==> config.mk <==
export PLATFORM = ihp-sg13g2
export DESIGN_NAME = uart_rx_line_monitor
export DESIGN_NICKNAME = d
export VERILOG_FILES = /design/src/rtl/uart_rx_line_monitor.sv
export SDC_FILE = /design/constraint.sdc
export NUM_CORES = 1
export LEC_CHECK = 0
export BUFFER_PORTS_ARGS = -buffer_cell sg13g2_buf_4
export CAP_MARGIN = 15
export CELL_PAD_IN_SITES_DETAIL_PLACEMENT = 1
export CELL_PAD_IN_SITES_GLOBAL_PLACEMENT = 1
export CORE_MARGIN = 35
export CORE_UTILIZATION = 49
export CTS_BUF_LIST = sg13g2_buf_8 sg13g2_buf_16
export DETAILED_ROUTE_END_ITERATION = 16
export PLACE_DENSITY_LB_ADDON = 0.08
export SLEW_MARGIN = 10
export SYNTH_ARGS = -nofsm -noshare
export SYNTH_HDL_FRONTEND = slang
export SYNTH_SLANG_ARGS = --single-unit
==> constraint.sdc <==
create_clock -name clk_i -period 2.4 [get_ports clk_i]
set_clock_uncertainty 0.15 [all_clocks]
set_input_delay 0.24 -clock clk_i [delete_from_list [all_inputs] [get_ports clk_i]]
set_output_delay 0.24 -clock clk_i [all_outputs]
set_load 0.01 [all_outputs]
==> src/rtl/uart_rx_line_monitor.sv <==
// uart_rx_line_monitor
// Pin-level UART receiver: samples a serial line (8 data bits, LSB first,
// optional parity, one stop bit), reconstructs bytes and queues them in a
// small output FIFO. Framing, parity and overflow problems are reported as
// single-cycle pulses. Synthesizable so it can double as a loopback checker.

module uart_rx_line_monitor #(
    parameter int FifoDepth = 4,
    parameter int CntW      = 16
) (
    input  logic                         clk_i,
    input  logic                         rst_i,
    input  logic                         enable_i,
    input  logic [CntW-1:0]              clks_per_bit_i,
    input  logic                         parity_en_i,
    input  logic                         parity_odd_i,
    input  logic                         rx_i,
    output logic [7:0]                   rdata_o,
    output logic                         rvalid_o,
    input  logic                         rready_i,
    output logic                         frame_err_o,
    output logic                         parity_err_o,
    output logic                         overflow_o,
    output logic                         busy_o,
    output logic [$clog2(FifoDepth):0]   fifo_depth_o
);

    localparam int AddrW  = $clog2(FifoDepth);
    localparam int DepthW = AddrW + 1;
    localparam logic [CntW-1:0]   MinClks   = CntW'(4);
    localparam logic [CntW-1:0]   CntOne    = CntW'(1);
    localparam logic [CntW-1:0]   CntZero   = CntW'(0);
    localparam logic [DepthW-1:0] FullCount = DepthW'(FifoDepth);

    typedef enum logic [2:0] {
        ST_IDLE      = 3'd0,
        ST_START     = 3'd1,
        ST_DATA      = 3'd2,
        ST_PARITY    = 3'd3,
        ST_STOP      = 3'd4,
        ST_WAIT_HIGH = 3'd5
    } state_e;

    // Expected parity bit: even parity makes the total count of ones even,
    // odd parity makes it odd.
    function automatic logic calc_parity(input logic [7:0] data, input logic odd);
        calc_parity = (^data) ^ odd;
    endfunction

    // ------------------------------------------------------------------
    // Line synchronizer
    // ------------------------------------------------------------------
    logic rx_meta_r;
    logic rx_sync_r;

    // Two-flop synchronizer; resets to the idle (high) line level.
    always_ff @(posedge clk_i or posedge rst_i) begin
        if (rst_i) begin
            rx_meta_r <= 1'b1;
            rx_sync_r <= 1'b1;
        end else begin
            rx_meta_r <= rx_i;
            rx_sync_r <= rx_meta_r;
        end
    end

    // ------------------------------------------------------------------
    // Receive state machine
    // ------------------------------------------------------------------
    state_e          state_r, state_s;
    logic [CntW-1:0] cnt_r, cnt_s;
    logic [CntW-1:0] nper_r, nper_s;
    logic [2:0]      idx_r, idx_s;
    logic [7:0]      shift_r, shift_s;
    logic            perr_r, perr_s;
    logic            push_r, push_s;
    logic            frame_err_r, frame_err_s;
    logic            parity_err_r, parity_err_s;
    logic            busy_r, busy_s;
    logic [CntW-1:0] clks_eff_s;
    logic            expiry_s;

    // Bit period clamped to the minimum of 4 clocks.
    always_comb begin
        if (clks_per_bit_i < MinClks) begin
            clks_eff_s = MinClks;
        end else begin
            clks_eff_s = clks_per_bit_i;
        end
    end

    assign expiry_s = (cnt_r == CntZero);

    // Next-state, counter, shift register and error/push decisions.
    always_comb begin
        state_s      = state_r;
        cnt_s        = cnt_r;
        nper_s       = nper_r;
        idx_s        = idx_r;
        shift_s      = shift_r;
        perr_s       = perr_r;
        push_s       = 1'b0;
        frame_err_s  = 1'b0;
        parity_err_s = 1'b0;

        if (!enable_i) begin
            // Abandon any frame in progress without reporting anything.
            state_s = ST_IDLE;
            cnt_s   = CntZero;
            idx_s   = 3'd0;
        end else begin
            case (state_r)
                ST_IDLE: begin
                    // Bit period is captured here and held for the whole frame.
                    nper_s = clks_eff_s;
                    if (!rx_sync_r) begin
                        state_s = ST_START;
                        cnt_s   = (clks_eff_s >> 1) - CntOne;
                        idx_s   = 3'd0;
                        perr_s  = 1'b0;
                    end else begin
                        cnt_s = CntZero;
                    end
                end
                ST_START: begin
                    if (expiry_s) begin
                        if (rx_sync_r) begin
                            // Line went back high before mid start bit: glitch.
                            state_s = ST_IDLE;
                            cnt_s   = CntZero;
                        end else begin
                            state_s = ST_DATA;
                            idx_s   = 3'd0;
                            cnt_s   = nper_r - CntOne;
                        end
                    end else begin
                        cnt_s = cnt_r - CntOne;
                    end
                end
                ST_DATA: begin
                    if (expiry_s) begin
                        // LSB arrives first, so shift in from the top.
                        shift_s = {rx_sync_r, shift_r[7:1]};
                        cnt_s   = nper_r - CntOne;
                        if (idx_r == 3'd7) begin
                            idx_s = 3'd0;
                            if (parity_en_i) begin
                                state_s = ST_PARITY;
                            end else begin
                                state_s = ST_STOP;
                            end
                        end else begin
                            idx_s = idx_r + 3'd1;
                        end
                    end else begin
                        cnt_s = cnt_r - CntOne;
                    end
                end
                ST_PARITY: begin
                    if (expiry_s) begin
                        perr_s  = (rx_sync_r != calc_parity(shift_r, parity_odd_i));
                        state_s = ST_STOP;
                        cnt_s   = nper_r - CntOne;
                    end else begin
                        cnt_s = cnt_r - CntOne;
                    end
                end
                ST_STOP: begin
                    if (expiry_s) begin
                        cnt_s = CntZero;
                        if (!rx_sync_r) begin
                            // Framing error wins over parity; wait out a break.
                            frame_err_s = 1'b1;
                            state_s     = ST_WAIT_HIGH;
                        end else if (perr_r) begin
                            parity_err_s = 1'b1;
                            state_s      = ST_IDLE;
                        end else begin
                            push_s  = 1'b1;
                            state_s = ST_IDLE;
                        end
                    end else begin
                        cnt_s = cnt_r - CntOne;
                    end
                end
                ST_WAIT_HIGH: begin
                    if (rx_sync_r) begin
                        state_s = ST_IDLE;
                    end else begin
                        state_s = ST_WAIT_HIGH;
                    end
                end
                default: begin
                    state_s = ST_IDLE;
                    cnt_s   = CntZero;
                    idx_s   = 3'd0;
                end
            endcase
        end

        // Busy covers the push/error cycle so it drops together with rvalid.
        busy_s = (state_s != ST_IDLE) | push_s | frame_err_s | parity_err_s;
    end

    // Receive state, counters and registered status pulses.
    always_ff @(posedge clk_i or posedge rst_i) begin
        if (rst_i) begin
            state_r      <= ST_IDLE;
            cnt_r        <= CntZero;
            nper_r       <= MinClks;
            idx_r        <= 3'd0;
            shift_r      <= 8'd0;
            perr_r       <= 1'b0;
            push_r       <= 1'b0;
            frame_err_r  <= 1'b0;
            parity_err_r <= 1'b0;
            busy_r       <= 1'b0;
        end else begin
            state_r      <= state_s;
            cnt_r        <= cnt_s;
            nper_r       <= nper_s;
            idx_r        <= idx_s;
            shift_r      <= shift_s;
            perr_r       <= perr_s;
            push_r       <= push_s;
            frame_err_r  <= frame_err_s;
            parity_err_r <= parity_err_s;
            busy_r       <= busy_s;
        end
    end

    // ------------------------------------------------------------------
    // Output FIFO
    // ------------------------------------------------------------------
    logic [7:0]        mem_r [FifoDepth];
    logic [AddrW-1:0]  wr_ptr_r;
    logic [AddrW-1:0]  rd_ptr_r;
    logic [DepthW-1:0] count_r;
    logic [DepthW-1:0] count_s;
    logic              rvalid_r;
    logic              overflow_r;
    logic              pop_s;
    logic              full_s;
    logic              push_ok_s;
    logic              drop_s;

    // Push/pop arbitration: a pop in the same cycle frees room for a push.
    always_comb begin
        pop_s     = rvalid_r & rready_i;
        full_s    = (count_r == FullCount);
        push_ok_s = push_r & (~full_s | pop_s);
        drop_s    = push_r & full_s & ~pop_s;
        count_s   = count_r + {{(DepthW-1){1'b0}}, push_ok_s}
                            - {{(DepthW-1){1'b0}}, pop_s};
    end

    // FIFO storage, pointers, occupancy and overflow pulse. shift_r is stable
    // during the push cycle because it only changes in the DATA state.
    always_ff @(posedge clk_i or posedge rst_i) begin
        if (rst_i) begin
            for (int i = 0; i < FifoDepth; i++) begin
                mem_r[i] <= 8'd0;
            end
            wr_ptr_r   <= '0;
            rd_ptr_r   <= '0;
            count_r    <= '0;
            rvalid_r   <= 1'b0;
            overflow_r <= 1'b0;
        end else begin
            if (push_ok_s) begin
                mem_r[wr_ptr_r] <= shift_r;
                wr_ptr_r        <= wr_ptr_r + {{(AddrW-1){1'b0}}, 1'b1};
            end
            if (pop_s) begin
                rd_ptr_r <= rd_ptr_r + {{(AddrW-1){1'b0}}, 1'b1};
            end
            count_r    <= count_s;
            rvalid_r   <= (count_s != '0);
            overflow_r <= drop_s;
        end
    end

    assign rdata_o      = mem_r[rd_ptr_r];
    assign rvalid_o     = rvalid_r;
    assign fifo_depth_o = count_r;
    assign frame_err_o  = frame_err_r;
    assign parity_err_o = parity_err_r;
    assign overflow_o   = overflow_r;
    assign busy_o       = busy_r;

endmodule
==> flow_metrics.tcl <==
set metrics [dict create \
    status "complete, but fails checks" \
    failed_checks "max-fanout violations" \
    die_w_um 210 \
    crit_path_top_cell_by_count "sg13g2_nand2_1" \
    synth_comb_area_leader "simple AND/OR/NAND/NOR gates" \
    critPathCapture "cnt_r[14]" \
    cts_sink_cnt 94 \
    pins_over_their_fanout_limit 1 \
    syn_area_per_cell_sq_um 17.7 \
    detailroute.wirelength.metal3_um 8150 \
    power.ir.vdd_worst_mv 5.13 \
    layout.nets 628 \
    yosysMostFrequentCell "sg13g2_dfrbpq_1" \
    synthesis.yosys.warnings 1 \
    clk_path_buf_depth 2 \
    via_count_of_the_first_global_routing_pass 4484 \
    maxCapViolCount 0 \
    share_of_the_synthesized_area_in_compound_gates_ao_oa_aoi_oai_pct 9.80 \
    post_synthesis_mux_area_share_pct 12.7 \
    detailedRoute.firstPassIterationCount 4 \
    ff2ff_setup_slack_ns 0.68 \
    worstPathCellList "dlygate4sd3_1 > buf_4 > nor2b_1 > nand2_1 > nor2_2 > buf_1 > nand2_1 > a21oi_1 > or3_1" \
    worst_path_max_delay_cell "sg13g2_dlygate4sd3_1" \
    maxSlewHeadroom_pct 80.4 \
    worst_r2r_endpoint "cnt_r[10]" \
    track_usage_pct 5.98 \
    gp_routability_congestion 0.500 \
    die_area_sq_um 43900 \
    final_max_slew_viol_count 0 \
    viasPerCell 6.92 \
    max_freq_ghz 0.545 \
    criticalPathCategory "input port to register" \
    setup-violations-final 0 \
    cts_tree "done" \
    htreeDepth 4 \
    wl_per_cell_um 32.6 \
    synth_xor_area_share_pct 4.71 \
    grt_first_pass_wirelength_um 31100 \
    final.min_clock_period_ns 1.84 \
    floorplan.core_area_sq_um 18900 \
    num_io_pins 39 \
    power.density_cell_area_nw_per_um2 448 \
    core_rows 36 \
    die_y_um 210 \
    synth_cell_types 33 \
    grt_overflow 0 \
    clk_transition_reported_paths_ns 0.03 \
    synth.top_cell.area_share_pct 48.2 \
    postSynthCellCount 541 \
    grt_setup_unrepaired "no" \
    critPathLaunchType "input port" \
    arrival_ns 1.86 \
    detail_route.wirelength_um 19700 \
    tritoncts_buffers 17 \
    insertedDiodeCount 0 \
    drt-initial-drc-count 214 \
    post_cts.repair.setup_buffers 0 \
    critical_path.endpoint_type "register" \
    cts_root_buffer "sg13g2_buf_8" \
    setup_total_negative_slack_ns 0 \
    antenna_found_initial 0 \
    clkLatencyLatePin_ns 0.29 \
    power.static_leakage_nw 518 \
    routed-via-count 4189 \
    synth_sequential_area_ratio_pct 48.2 \
    synth_top_flop_cell "sg13g2_dfrbpq_1" \
    final_min_period_over_clock_period_pct 76.5 \
    worst-endpoint-required_ns 2.43 \
    dp_hpwl_um 15000 \
    postRouteAntennaNets 0 \
    whs_ns 0.0113 \
    detail_route.wirelength.metal2_um 11200 \
    worstPathMaxFanout 8 \
    synth_top_cell_by_area "sg13g2_dfrbpq_1" \
    synth.cell_area_sq_um 9550 \
    final_layout_size_suffix_gt1_share_pct 10.1 \
    tapCellCount 0 \
    timing_worst_slew_pin_value_ns 0.493 \
    area_fraction_in_and_or_nand_and_nor_cells_after_synthesis_pct 19.3 \
    cp_slowest_stage_delay_ns 0.35 \
    synth_nets 564 \
    finalHoldViolations 0 \
    route.detailed.drc 0 \
    port-buffer-count 38 \
    reg2regPathDepth 6 \
    ys_seq_elements 94 \
    timing.rr.start "cnt_r[0]" \
    hold_path.class "input port to register" \
    metal4_layer_wire_length_in_the_routed_design_um 415 \
    syn2layout_area_growth_pct 14.7 \
    floorplan.initialDensity_pct 50.4 \
    synth.area.top_cells "sg13g2_dfrbpq_1 (48%), sg13g2_mux2_1 (9.5%), sg13g2_o21ai_1 (5.0%), sg13g2_xnor2_1 (4.0%), sg13g2_nand2_1 (3.3%)" \
    grt_max_degree 17 \
    ys_top_cells_by_count "sg13g2_dfrbpq_1 (94), sg13g2_o21ai_1 (53), sg13g2_mux2_1 (50), sg13g2_nand2_1 (43), sg13g2_buf_1 (31)" \
    critical_path.startpoint "enable_i" \
]
## critical path, delay by kind of cell
kind	cells	cell delay (ns)
AND/OR/NAND/NOR	5	0.81
buffers and inverters	3	0.71
AO/OA/AOI/OAI	1	0.10
## layout make-up
cell class | instances | area (sq um)
Fill cell | 1174 | 7990
Sequential cell | 94 | 4600
Multi-Input combinational cell | 386 | 4450
Timing Repair Buffer | 90 | 1060
Clock buffer | 17 | 749
Inverter | 16 | 87.1
Clock inverter | 2 | 10.9
## cells in the final DEF (no fill, tap or decap), drive strengths merged
master	count
nor2b	12
dlygate4sd3	14
and2	12
xnor2	26
nor3	28
mux4	8
nand2b	8
and4	1
dfrbpq	94
mux2	50
nor2	31
nand3	11
nand4	8
and3	5
xor2	5
buf	93
a21o	5
or4	4
or2	11
o21ai	53
inv	18
nor4	17
a21oi	24
a22oi	12
or3	7
nand2	43
a221oi	3
nand3b	2
## how the worst min path moves through the flow
stage               depth (start not counted)         startpoint  slack, ns        end
floorplan                                   0          rx_meta_r       0.03  rx_sync_r
global placement                            0          rx_meta_r       0.04  rx_sync_r
detailed placement                          0          rx_meta_r       0.04  rx_sync_r
CTS                                         2  clks_per_bit_i[5]     0.0009  nper_r[5]
global route                                2  clks_per_bit_i[5]     0.0008  nper_r[5]
finish                                      2  clks_per_bit_i[5]       0.01  nper_r[5]
## repair_timing
item                       in CTS  in global routing
hold buffers                   13                  1
hold endpoints to repair       13                  1
gates resized for setup         0                  0
setup endpoints to repair       0                  0
## registers in the layout (all words and copies together) (netlist names)
signal	flops
busy_o	1
parity_err_o	1
rx_meta_r	1
nper_r	16
cnt_r	16
rvalid_o	1
perr_r	1
overflow_o	1
push_r	1
idx_r	3
mem_r	32
fifo_depth_o	3
state_r	3
wr_ptr_r	2
shift_r	8
frame_err_o	1
rx_sync_r	1
rd_ptr_r	2
## metrics by stage
| step | std cells | power [mW] | setup slack, ns | util (%) | area, sq um |
|---|---|---|---|---|---|
| 3_3_place_gp | 572 | 3.42 | 0.680 | 52.6 | 9970 |
| 2_1_floorplan | 541 | 3.23 | 0.181 | - | 9550 |
| 6_report | 605 | 4.91 | 0.565 | 57.8 | 11000 |
| 5_1_grt | 605 | 5.09 | 0.455 | 57.8 | 11000 |
| 4_1_cts | 604 | 4.93 | 0.607 | 57.7 | 10900 |
| 3_5_place_dp | 572 | 3.44 | 0.667 | 52.6 | 9970 |
## layer usage
metal   vias to the layer above  track usage [%]  share of wire [%]
Metal2                     2017             15.6                 57
Metal1                     2113                -                  -
Metal3                       59             8.99                 41
Metal4                        0                0                2.1
Metal5                        -                0                  0
## power by group
| group | switching, mW | internal [mW] |
|---|---|---|
| clock | 0.472 | 0.999 |
| sequential | 0.135 | 2.37 |
| combinational | 0.475 | 0.454 |
## kinds of logic (layout without fill, tap and decap cells)
logic type / after synthesis / in the layout
flip-flops: 94 / 94
XOR/XNOR: 31 / 31
buffers and inverters: 61 / 125
multiplexers: 58 / 58
AND/OR/NAND/NOR: 200 / 200
AO/OA/AOI/OAI: 97 / 97
No activity file was read; power rests on OpenSTA's default activity.
